$ cat src/rtl/fixq_pkg.sv
// Shared types and sizing for the fixed-point shift-add multiplier.
// FIXQ_MUL_RADIX4_EN selects two multiplier bits per step instead of one.
package fixq_pkg;

    typedef enum logic [1:0] {
        IDLE = 2'd0,
        RUN  = 2'd1,
        DONE = 2'd2
    } state_t;

    localparam int QW_DEF   = 40;
    localparam int DW_DEF   = 32;
    localparam int FRAC_DEF = 8;
    localparam int PW       = QW_DEF + DW_DEF;

`ifdef FIXQ_MUL_RADIX4_EN
    localparam int RADIX_BITS = 2;
`else
    localparam int RADIX_BITS = 1;
`endif

    // Number of RUN cycles needed to retire a qw-bit multiplier.
    function automatic int steps(input int qw);
        return qw / RADIX_BITS;
    endfunction

endpackage

$ cat src/rtl/fixq_pp_sel.sv
// Partial-product select for one multiplier step (radix-2, or radix-4 when
// FIXQ_MUL_RADIX4_EN is defined).
module fixq_pp_sel
    import fixq_pkg::*;
#(
    parameter int W = PW
) (
`ifdef FIXQ_MUL_RADIX4_EN
    input  logic [1:0]   mult_bits,
    input  logic [W-1:0] ds_sh,
    input  logic [W-1:0] ds3_sh,
`else
    input  logic         mult_bit,
    input  logic [W-1:0] ds_sh,
`endif
    output logic [W-1:0] pp
);

`ifdef FIXQ_MUL_RADIX4_EN
    always_comb begin
        pp = '0;
        unique case (mult_bits)
            2'd0: pp = '0;
            2'd1: pp = ds_sh;
            2'd2: pp = ds_sh << 1;
            2'd3: pp = ds3_sh;
            default: pp = '0;
        endcase
    end
`else
    always_comb begin
        pp = mult_bit ? ds_sh : '0;
    end
`endif

endmodule

$ cat src/rtl/fixq_multiplier.sv
// Sequential shift-add multiplier: unsigned 32.8 quotient x 32-bit divisor -> 64.8.
// Define FIXQ_MUL_RADIX4_EN for 2 bits/cycle (20-cycle latency instead of 40).
module fixq_multiplier
    import fixq_pkg::*;
#(
    parameter int QW   = QW_DEF,
    parameter int DW   = DW_DEF,
    parameter int FRAC = FRAC_DEF
) (
    input  logic               clk,
    input  logic               rst_n,
    input  logic               in_valid,
    output logic               in_ready,
    input  logic [QW-1:0]      q_in,
    input  logic [DW-1:0]      ds_in,
    output logic               out_valid,
    input  logic               out_ready,
    output logic [QW+DW-1:0]   prod,
    output logic [DW-1:0]      prod_int,
    output logic               ovf
);

    localparam int PROD_W = QW + DW;
    localparam int NSTEPS = steps(QW);
    localparam int CW     = $clog2(NSTEPS);

    state_t              state_q, state_d;
    logic [CW-1:0]       cnt_q;
    logic [QW-1:0]       mult_q;
    logic [PROD_W-1:0]   ds_sh_q;
    logic [PROD_W-1:0]   acc_q;
    logic [PROD_W-1:0]   prod_q;
    logic [PROD_W-1:0]   pp;
    logic [PROD_W-1:0]   acc_next;
    logic                accept;
`ifdef FIXQ_MUL_RADIX4_EN
    logic [PROD_W-1:0]   ds3_sh_q;
`endif

`ifdef FIXQ_MUL_RADIX4_EN
    fixq_pp_sel #(.W(PROD_W)) u_pp_sel (
        .mult_bits (mult_q[1:0]),
        .ds_sh     (ds_sh_q),
        .ds3_sh    (ds3_sh_q),
        .pp        (pp)
    );
`else
    fixq_pp_sel #(.W(PROD_W)) u_pp_sel (
        .mult_bit  (mult_q[0]),
        .ds_sh     (ds_sh_q),
        .pp        (pp)
    );
`endif

    assign accept   = in_valid && in_ready;
    assign acc_next = acc_q + pp;

    always_ff @(posedge clk or negedge rst_n) begin
        if (!rst_n) begin
            state_q <= IDLE;
        end else begin
            state_q <= state_d;
        end
    end

    always_comb begin
        state_d   = state_q;
        in_ready  = 1'b0;
        out_valid = 1'b0;
        case (state_q)
            IDLE: begin
                in_ready = 1'b1;
                if (in_valid) state_d = RUN;
            end
            RUN: begin
                if (cnt_q == '0) state_d = DONE;
            end
            DONE: begin
                out_valid = 1'b1;
                if (out_ready) state_d = IDLE;
            end
            default: state_d = IDLE;
        endcase
    end

    // The shifted divisor walks up one weight per step while the multiplier
    // walks down, so each step only needs an add, never a barrel shift.
    always_ff @(posedge clk or negedge rst_n) begin
        if (!rst_n) begin
            cnt_q    <= '0;
            mult_q   <= '0;
            ds_sh_q  <= '0;
            acc_q    <= '0;
            prod_q   <= '0;
`ifdef FIXQ_MUL_RADIX4_EN
            ds3_sh_q <= '0;
`endif
        end else if (accept) begin
            cnt_q    <= CW'(NSTEPS - 1);
            mult_q   <= q_in;
            ds_sh_q  <= PROD_W'(ds_in);
            acc_q    <= '0;
`ifdef FIXQ_MUL_RADIX4_EN
            ds3_sh_q <= PROD_W'(ds_in) + (PROD_W'(ds_in) << 1);
`endif
        end else if (state_q == RUN) begin
            cnt_q    <= cnt_q - CW'(1);
            mult_q   <= mult_q >> RADIX_BITS;
            ds_sh_q  <= ds_sh_q << RADIX_BITS;
            acc_q    <= acc_next;
`ifdef FIXQ_MUL_RADIX4_EN
            ds3_sh_q <= ds3_sh_q << RADIX_BITS;
`endif
            if (cnt_q == '0) prod_q <= acc_next;
        end
    end

    assign prod     = prod_q;
    assign prod_int = prod_q[DW+FRAC-1:FRAC];
    assign ovf      = |prod_q[PROD_W-1:DW+FRAC];

endmodule

$ cat config.mk
export PLATFORM = ihp-sg13g2
export DESIGN_NAME = fixq_multiplier
export DESIGN_NICKNAME = d
export VERILOG_FILES = /design/src/rtl/fixq_pkg.sv /design/src/rtl/fixq_pp_sel.sv /design/src/rtl/fixq_multiplier.sv
export SDC_FILE = /design/constraint.sdc
export NUM_CORES = 1
export LEC_CHECK = 0
export BUFFER_PORTS_ARGS = -buffer_cell sg13g2_buf_2
export CORE_UTILIZATION = 45
export CTS_BUF_LIST = sg13g2_buf_8
export CTS_CLUSTER_DIAMETER = 100
export DETAILED_ROUTE_END_ITERATION = 7
export PLACE_DENSITY = 0.73
export SYNTH_ARGS = -nofsm -noshare
export SYNTH_HDL_FRONTEND = slang
export SYNTH_HIERARCHICAL = 1
export SYNTH_SLANG_ARGS = --single-unit
$ cat constraint.sdc
create_clock -name clk -period 3 [get_ports clk]
set_clock_uncertainty 0.2 [all_clocks]
set_input_delay 0.15 -clock clk [delete_from_list [all_inputs] [get_ports clk]]
set_output_delay 0.15 -clock clk [all_outputs]
set_load 0.01 [all_outputs]
==> results.cfg, run 1 <==
[outcome]
status = complete, no violations

[logic_synthesis]
syn-num-nets = 2245
synth-seq-area-share_pct = 41.5
synth_ff_type = dfrbpq_1
synth_top_cell_by_area = dfrbpq_1
synth_top_area_share_pct = 41.5
syn_area_per_cell_um2 = 14.4
netlist_area_mm2 = 0.0312
yosys_warnings = 4
synthDistinctLibCells = 39
syn_inst = 2169
ys_seq_elements = 264
ys_top_cells_by_area = dfrbpq_1 41%, o21ai_1 10%, buf_1 4.9%

[grt]
grt_max_degree = 9
grt_usage_pct = 9.86
grt_pass1_vias = 15400
overflow = 0
antenna_found_initial = 0
grt_pass1_wl_mm = 106

[routing]
avgRoutedWirePerCell_um = 27.5
totalWireLength_mm = 69.3
drt_first_pass_iters = 5
drcViolationCount = 0
metal4WireLength_mm = 3.95
dr_total_vias = 16100
drt-metal2-wl_mm = 36.0
vias_per_cell = 6.37
drt_iter0_drc = 1155
wl_metal3_mm = 29.3
ant_nets = 0

[finish]
final_common_cell = o21ai_1
stdcell_count = 2519
syn2layout_area_growth_pct = 11.9
num-nets-final = 2587
antenna_cells = 0
layout_common_cells = 346 x o21ai_1, 300 x buf_1, 263 x dfrbpq_1, 205 x inv_1, 197 x buf_2
drive_gt1_share_pct = 12.2

[placement]
placed_cells = 2354
place_congestion = 0.546
hpwl_mm = 52.6
io_buffer_count = 182

[sta]
slew_headroom_pct = 70.7
period_minus_slack_ps = 2910
rsz0062_at_grt = yes
drv_fanout = 0
drv_slew = 0
setup_viol = 0
hold_violations = 0
fin_crit_sh_pct = 97.1
tightest_slew_ps = 736
fmax_ghz = 0.343

[critical_path]
worstPathArrival_ps = 2870
critPathRequiredTime_ps = 2960
ff2ff_path_depth = 22
worst-path-max-fanout = 8
cp-start-kind = flop
endpoint_kind = flop
crit_type = reg -> reg

[clocking]
numCtsBuffers = 43
cts-root-buf = buf_8
cts.clk_slew.worst_paths_ps = 30
clock_latency_ps = 300
tritoncts = built
cts.sinks = 264
htree_num_levels = 3
cts_max_path_buffers = 3

[floorplanning]
fp.dieH_um = 298
core_area_mm2 = 0.0685
tap_cells = 0
die_w_um = 298
dieArea_mm2 = 0.0889
io_pins = 183
initial_core_util_pct = 45.5
rows = 69

[power]
ir_drop_mv = 17.6
power_density_mw_per_mm2 = 459
p_seq_share_pct = 48.7
comb_power_share_pct = 37.7
leakagePower_nw = 2300
total_power_mw = 16.0
power.internal_mw = 10.6
swShare_pct = 33.7
clock_power_share_pct = 13.7
p_sw_mw = 5.40

[worst_hold_path]
holdCritPathClass = in -> reg
worstHoldPathCells = 4

[flow_run]
maxCapViolations = 0
power by group through the flow:
stage / Clock (mW) / Sequential (mW) / Combinational [mW]
floorplan: 0 / 7.36 / 4.84
global placement: 0 / 7.79 / 5.65
detailed placement: 0 / 7.83 / 5.83
CTS: 2.20 / 7.79 / 5.91
global route: 2.34 / 7.95 / 6.70
finish: 2.19 / 7.79 / 6.04
synthesized netlist by cell type, types with 2 or more instances:
cell type / n
nor2_2: 2
nand2_1: 166
inv_2: 2
and4_1: 5
xor2_1: 77
nand3b_1: 4
or2_1: 24
a22oi_1: 107
buf_16: 8
nor2b_1: 21
nand2b_1: 23
nand3_1: 102
or3_1: 8
xnor2_1: 94
buf_8: 29
nor3_2: 4
o21ai_1: 346
a221oi_1: 21
buf_1: 211
and2_1: 104
inv_1: 204
and3_1: 17
a21oi_1: 66
buf_2: 21
nor3_1: 35
or2_2: 2
a21oi_2: 7
nor4_1: 19
dfrbpq_1: 264
nor2_1: 83
mux2_1: 3
buf_4: 11
nand4_1: 22
a21o_1: 52
logic make-up after synthesis:
| family | synth area share [%] |
|---|---|
| xor+xnor | 7.96 |
| mux | 0.175 |
| flops | 41.5 |
| compound gates | 19.1 |
| buf+inv | 13.0 |
| simple gates | 18.2 |
metrics by stage:
stage                     utilization (%)  setup WS [ps]  hold slack [ps]  instance area (um2)  TNS [ps]
final                                51.0           85.9             51.6                34900         0
after global routing                 51.0          -98.3             35.4                34900     -1090
after CTS                            50.3           10.6             24.8                34500         0
after detailed placement             46.8          -28.8             81.6                32000     -42.6
after global placement               46.8           42.1             79.0                32000         0
after floorplan                         -            164             47.0                31200         0
critical path: stages (launching register included):
cell	delay (ps)
dfrbpq_2	220
buf_8	100
buf_8	90
buf_2	110
buf_1	90
and2_1	110
buf_2	100
a21o_1	120
a21oi_1	90
o21ai_1	80
buf_2	100
nor2_2	60
nand4_1	120
a21oi_2	130
buf_1	100
buf_1	80
nor2b_2	50
and4_1	100
a21o_1	130
o21ai_1	140
xor2_1	230
xor2_1	160
o21ai_1	70
layout make-up:
| cell class | instances | area [um2] |
|---|---|---|
| Fill cell | 3938 | 33600 |
| Multi-Input combinational cell | 1419 | 14300 |
| Sequential cell | 264 | 12900 |
| Timing Repair Buffer | 577 | 5300 |
| Clock buffer | 50 | 1180 |
| Inverter | 206 | 1120 |
| Clock inverter | 3 | 20.0 |
repair_timing:
action	4_1_cts	5_1_grt
resized for setup	1	35
hold buffers	74	0
hold endpoints to repair	74	0
setup buffers	0	39
gates cloned	0	0
endpoints found under the setup margin	5	49
pin swaps	0	62
worst paths after layout:
path / startpoint / slack (ps) / end
worst max-delay path: mult_q[0]$_DFFE_PN0P_ / 90 / prod[54]$_DFFE_PN0P_
worst min-delay path: in_valid / 50 / ds_sh_q[68]$_DFFE_PN0P_
worst max register to register: mult_q[0]$_DFFE_PN0P_ / 90 / prod[54]$_DFFE_PN0P_
worst min register to register: ds_sh_q[71]$_DFFE_PN0P_ / 90 / ds_sh_q[71]$_DFFE_PN0P_
max in group asynchronous: rst_n / 1360 / acc_q[28]$_DFFE_PN0P_
min in group asynchronous: rst_n / 330 / prod[45]$_DFFE_PN0P_
metal layers:
layer	GRT usage (%)	up-vias	part of all wire, %
Metal5	0	-	0.091
Metal4	0.575	4	5.7
Metal3	15.0	573	42
Metal2	24.9	7395	52
Metal1	-	8078	-
flip-flops by register name, summed over array words and instances, names as in the netlist:
name and count:
acc_q 72, prod 72, ds_sh_q 72, state_q 2, mult_q 40, cnt_q 6
No activity file was read; power rests on OpenSTA's default activity.
==> inputs of run 2 (changes only) <==
BUFFER_PORTS_ARGS = not set   (was -buffer_cell sg13g2_buf_2)
CAP_MARGIN = 20   (was not set)
DONT_BUFFER_PORTS = 1   (was not set)
PLACE_DENSITY = 0.7   (was 0.73)
SLEW_MARGIN = 30   (was not set)
==> results.cfg, run 2 (synthesis results as in run 1) <==
[placement]
hpwl_mm = 47.6
postPlaceCellArea_mm2 = 0.0301
placed_cells = 2132
place_congestion = 0.536
io_buffer_count = 0

[sta]
rsz0062_at_grt = yes
tightest_slew_ps = 715
drv_fanout = 0
fmax_ghz = 0.342
hold_violations = 59
worst_hold_slack_ps = -159
period_minus_slack_ps = 2920
setup_viol = 0
fin_crit_sh_pct = 97.5
totalNegativeSetupSlack_ps = 0
drv_slew = 0
slew_headroom_pct = 71.5

[clocking]
cts.sinks = 264
htree_num_levels = 3
cts-root-buf = buf_8
clock_latency_ps = 300
tritoncts = built
numCtsBuffers = 42
cts.clk_slew.worst_paths_ps = 40
cts_max_path_buffers = 3

[power]
total_power_mw = 15.7
power_density_mw_per_mm2 = 472
leakagePower_nw = 2380
ir_drop_mv = 5.86

[floorplanning]
fp.dieH_um = 298
die_w_um = 298
io_pins = 183
tap_cells = 0
rows = 69
dieArea_mm2 = 0.0889
initial_core_util_pct = 45.5
core_area_mm2 = 0.0685

[finish]
syn2layout_area_growth_pct = 6.86
final_common_cell = o21ai_1
drive_gt1_share_pct = 6.75
num-nets-final = 2383
stdcell_count = 2312
antenna_cells = 0
layout_common_cells = 346 x o21ai_1, 263 x dfrbpq_1, 261 x buf_1, 204 x inv_1, 164 x nand2_1
stdcell_area_mm2 = 0.0333

[flow_run]
maxCapViolations = 0

[routing]
drt_first_pass_iters = 5
totalWireLength_mm = 66.4
drt_iter0_drc = 973
dr_total_vias = 15300
ant_nets = 0
avgRoutedWirePerCell_um = 28.7
vias_per_cell = 6.61
drcViolationCount = 0

[grt]
grt_pass1_wl_mm = 102
antenna_found_initial = 0
grt_pass1_vias = 14900
grt_max_degree = 247
overflow = 0
grt_usage_pct = 9.45

[worst_hold_path]
holdCritPathClass = in -> async

[critical_path]
rrSetupSlack_ps = 80
r2r-end = acc_q[63]$_DFFE_PN0P_
critPathRequiredTime_ps = 2970
cp-start-kind = flop
worstPathArrival_ps = 2890
crit_type = reg -> reg
reg2reg_from = mult_q[0]$_DFFE_PN0P_
ff2ff_path_depth = 21
endpoint_kind = flop
worst-path-max-fanout = 8

[outcome]
violations = negative hold slack
status = finished, violations left
[run 2: changes by cell type in the layout (fill, tap and decap cells not counted), moves of 7 or more]
cell	before	now
nor3_1	34	27
nor3_2	5	12
and2_1	98	89
buf_1	300	261
dlygate4sd3_1	74	81
and2_2	6	15
buf_2	197	21
[run 2: worst max path at each step]
| stage | from | endpoint | slack (ps) | depth (start not counted) |
|---|---|---|---|---|
| final | mult_q[0]$_DFFE_PN0P_ | acc_q[63]$_DFFE_PN0P_ | 80 | 21 |
| after global routing | mult_q[0]$_DFFE_PN0P_ | acc_q[35]$_DFFE_PN0P_ | -150 | 18 |
| after CTS | mult_q[0]$_DFFE_PN0P_ | acc_q[71]$_DFFE_PN0P_ | 2 | 21 |
| after detailed placement | mult_q[0]$_DFFE_PN0P_ | acc_q[71]$_DFFE_PN0P_ | -150 | 21 |
| after global placement | mult_q[0]$_DFFE_PN0P_ | acc_q[69]$_DFFE_PN0P_ | -70 | 20 |
| after floorplan | mult_q[0]$_DFFE_PN0P_ | prod[66]$_DFFE_PN0P_ | 160 | 23 |
[run 2: cell type report]
cell class,instances,area (um2)
sequential,264,12900
inverter,206,1120
fill,3982,35200
multi-input combinational,1419,14400
timing repair buffer,374,3660
clock buffer,49,1160
[run 2: layer usage]
metal	up-vias	track usage [%]	wire, um
Metal2	7155	22.9	33600
Metal1	7663	-	-
Metal5	-	0	0
Metal3	465	15.3	29900
Metal4	0	0.283	2900
[run 2: through the flow]
stage                     util [%]  hold slack [ps]  setup slack (ps)
final                         48.6             -159              76.0
after global placement        44.0             74.1             -66.2
after global routing          48.6             92.4              -145
after detailed placement      44.0             72.0              -153
after floorplan                  -             47.0               164
after CTS                     47.7             56.7              1.82
[run 2: repair_timing]
action,in CTS,in global routing
endpoints found under the hold margin,77,0
hold buffers,81,0
resized for setup,9,67
pin swaps,5,61
cloned,0,0
endpoints found under the setup margin,22,54
setup buffers,2,47
[run 2: worst max-delay path, cell delays in order, from the launching register on]
cell	delay (ps)
dfrbpq_2	230
buf_2	130
and2_1	90
and2_1	100
a221oi_1	150
buf_1	130
a221oi_1	80
buf_2	110
buf_1	90
o21ai_1	50
nand4_1	230
a21oi_2	170
a21oi_2	60
nor3_2	150
o21ai_1	100
buf_2	110
or2_1	160
buf_2	110
xor2_1	110
o21ai_1	100
nand2_1	70
o21ai_1	40
[run 2: power breakdown]
part           switching [mW]  total (mW)  internal (mW)
sequential               1.10        7.98           6.88
clock                   0.942        2.15           1.20
combinational            3.24        5.60           2.36
total                    5.29        15.7           10.4
==> inputs of run 3 (changes only) <==
PLACE_DENSITY = 0.69   (was 0.7)
SYNTH_HIERARCHICAL = not set   (was 1)
==> results.cfg, run 3 <==
[critical_path]
worst-path-max-fanout = 4
crit_type = reg -> reg
endpoint_kind = flop
cp-start-kind = flop
worstPathArrival_ps = 2790
startpoint = ds_sh_q[2]$_DFFE_PN0P_
reg2reg_from = ds_sh_q[2]$_DFFE_PN0P_
rrSetupSlack_ps = 180
critPathRequiredTime_ps = 2980

[routing]
wl_metal3_mm = 33.7
ant_nets = 0
drt_iter0_drc = 1310
totalWireLength_mm = 75.6
drt-metal2-wl_mm = 38.4
drt_first_pass_iters = 5
metal4WireLength_mm = 3.50
avgRoutedWirePerCell_um = 28.1
vias_per_cell = 6.78
drcViolationCount = 0
dr_total_vias = 18300

[logic_synthesis]
netlist_area_mm2 = 0.0342
yosys_warnings = 1
syn_inst = 2572
ys_seq_elements = 264
synth.most_common_cell = nand2_1
synthDistinctLibCells = 31
synth_compound_area_share_pct = 20.3
synth_top_area_share_pct = 37.8
ys_top_cells_by_area = dfrbpq_1 38%, o21ai_1 9.8%, nand2_1 8.6%
synth_mux_area_share_pct = 0.106
syn-num-nets = 2648
syn_area_per_cell_um2 = 13.3
synth-seq-area-share_pct = 37.8
synth_comb_area_leader = simple AND/OR/NAND/NOR gates
synthXorXnorAreaFrac_pct = 7.14
synth_commonest_cells = 403 x nand2_1, 371 x o21ai_1, 264 x dfrbpq_1, 258 x buf_1, 180 x nand3_1
synthSimpleGateAreaFrac_pct = 24.6
synth_top_cell_by_area = dfrbpq_1
synth_ff_type = dfrbpq_1

[sta]
fin_crit_sh_pct = 93.8
worst_hold_slack_ps = -175
period_minus_slack_ps = 2820
rsz0062_at_grt = yes
tightest_slew_ps = 537
setup_viol = 0
fmax_ghz = 0.355
drv_fanout = 0
slew_headroom_pct = 78.6
drv_slew = 0
hold_violations = 163

[power]
power_density_mw_per_mm2 = 507
leakagePower_nw = 2590
ir_drop_mv = 13.8
total_power_mw = 18.4

[outcome]
violations = negative hold slack
status = finished, violations left

[placement]
postPlaceCellArea_mm2 = 0.0335
placed_cells = 2533
place_congestion = 0.522
io_buffer_count = 0
hpwl_mm = 56.4

[grt]
grt_pass1_wl_mm = 118
grt_max_degree = 176
metal3_usage_pct = 15.8
grt-busiest-layer = Metal2
grt_pass1_vias = 17700
grt_usage_pct = 9.94
overflow = 0
antenna_found_initial = 0
grt_use_metal4_pct = 0.219
grt_util_metal2_pct = 24.7

[clocking]
cts.sinks = 264
clock_latency_ps = 310
numCtsBuffers = 43
cts_max_path_buffers = 3
cts.clk_slew.worst_paths_ps = 30
tritoncts = built
htree_num_levels = 3
cts-root-buf = buf_8

[finish]
layout_common_cells = 403 x nand2_1, 371 x o21ai_1, 311 x buf_1, 263 x dfrbpq_1, 180 x nand3_1
stdcell_count = 2692
utilization_pct = 48.4
num-nets-final = 2760
final_common_cell = nand2_1
stdcell_area_mm2 = 0.0362
syn2layout_area_growth_pct = 5.94
antenna_cells = 0
final.fill_count = 4470
drive_gt1_share_pct = 3.16

[floorplanning]
initial_core_util_pct = 45.7
tap_cells = 0
fp.dieH_um = 311
core_area_mm2 = 0.0749
io_pins = 183
rows = 72
die_w_um = 311
dieArea_mm2 = 0.0965

[worst_hold_path]
holdCritPathClass = in -> async

[flow_run]
maxCapViolations = 0
==> run 3: cell count changes in the layout (fill, tap and decap cells not counted), sizes merged, moves of 8 or more <==
cell    delta
nor2      +22
nor2b     +82
inv      -116
nand4      -8
nand2b     +9
nor3      -17
buf       +44
o21ai     +25
nand2    +236
a22oi     +54
a21oi     +29
and2      -47
nand3     +78
or2       +12
==> run 3: stage by stage <==
stage | TNS, ps | worst slack, ps
after floorplan | 0 | 569
after global placement | 0 | 133
after detailed placement | 0 | 50.0
after CTS | 0 | 42.9
after global routing | -139 | -47.3
final | 0 | 185
==> run 3: cells by family (layout without fill, tap and decap cells) <==
family,Yosys count,after routing
flops,264,264
buf+inv,432,552
compound gates,700,700
xor+xnor,168,168
simple gates,1006,1006
mux,2,2
==> run 3: final timing paths <==
kind	end	depth (start not counted)
worst max-delay path	prod[64]$_DFFE_PN0P_	17
worst min-delay path	prod[69]$_DFFE_PN0P_	0
worst max register to register	prod[64]$_DFFE_PN0P_	17
worst min register to register	mult_q[37]$_DFFE_PN0P_	2
max in group asynchronous	ds_sh_q[7]$_DFFE_PN0P_	5
min in group clk	mult_q[37]$_DFFE_PN0P_	2
==> run 3: critical path: stages (launching register included) <==
cell	delay, ps
dfrbpq_1	220
buf_1	140
a21o_1	140
a21oi_1	80
o21ai_1	100
nand3_1	170
a21o_1	180
a21o_1	150
a221oi_1	160
buf_2	130
a21oi_2	80
o21ai_1	160
a22oi_1	120
o21ai_1	220
buf_2	140
a21oi_1	70
xnor2_1	130
o21ai_1	100
==> run 3: layer usage <==
layer / vias up / share of wire [%]
Metal5: - / 0.024
Metal1: 9078 / -
Metal3: 637 / 45
Metal2: 8530 / 51
Metal4: 6 / 4.6
==> run 3: area by class of cell <==
class,instances,area [um2],share of cell area [%]
clock buffer,49,1160,3.19
clock inverter,4,29.0,0.0802
inverter,86,470,1.30
multi-input combinational,1876,17800,49.2
sequential,264,12900,35.7
timing repair buffer,413,3820,10.6
==> run 3: where the power goes <==
group	internal, mW	switching (mW)
Sequential	7.07	1.34
Clock	1.21	0.987
Combinational	3.06	4.69
==> run 3: repair_timing <==
| action | CTS | global route |
|---|---|---|
| hold buffers | 76 | 0 |
| setup endpoints to repair | 0 | 29 |
| hold endpoints to repair | 112 | 0 |
| gates resized for setup | 0 | 8 |
| setup buffers | 0 | 15 |
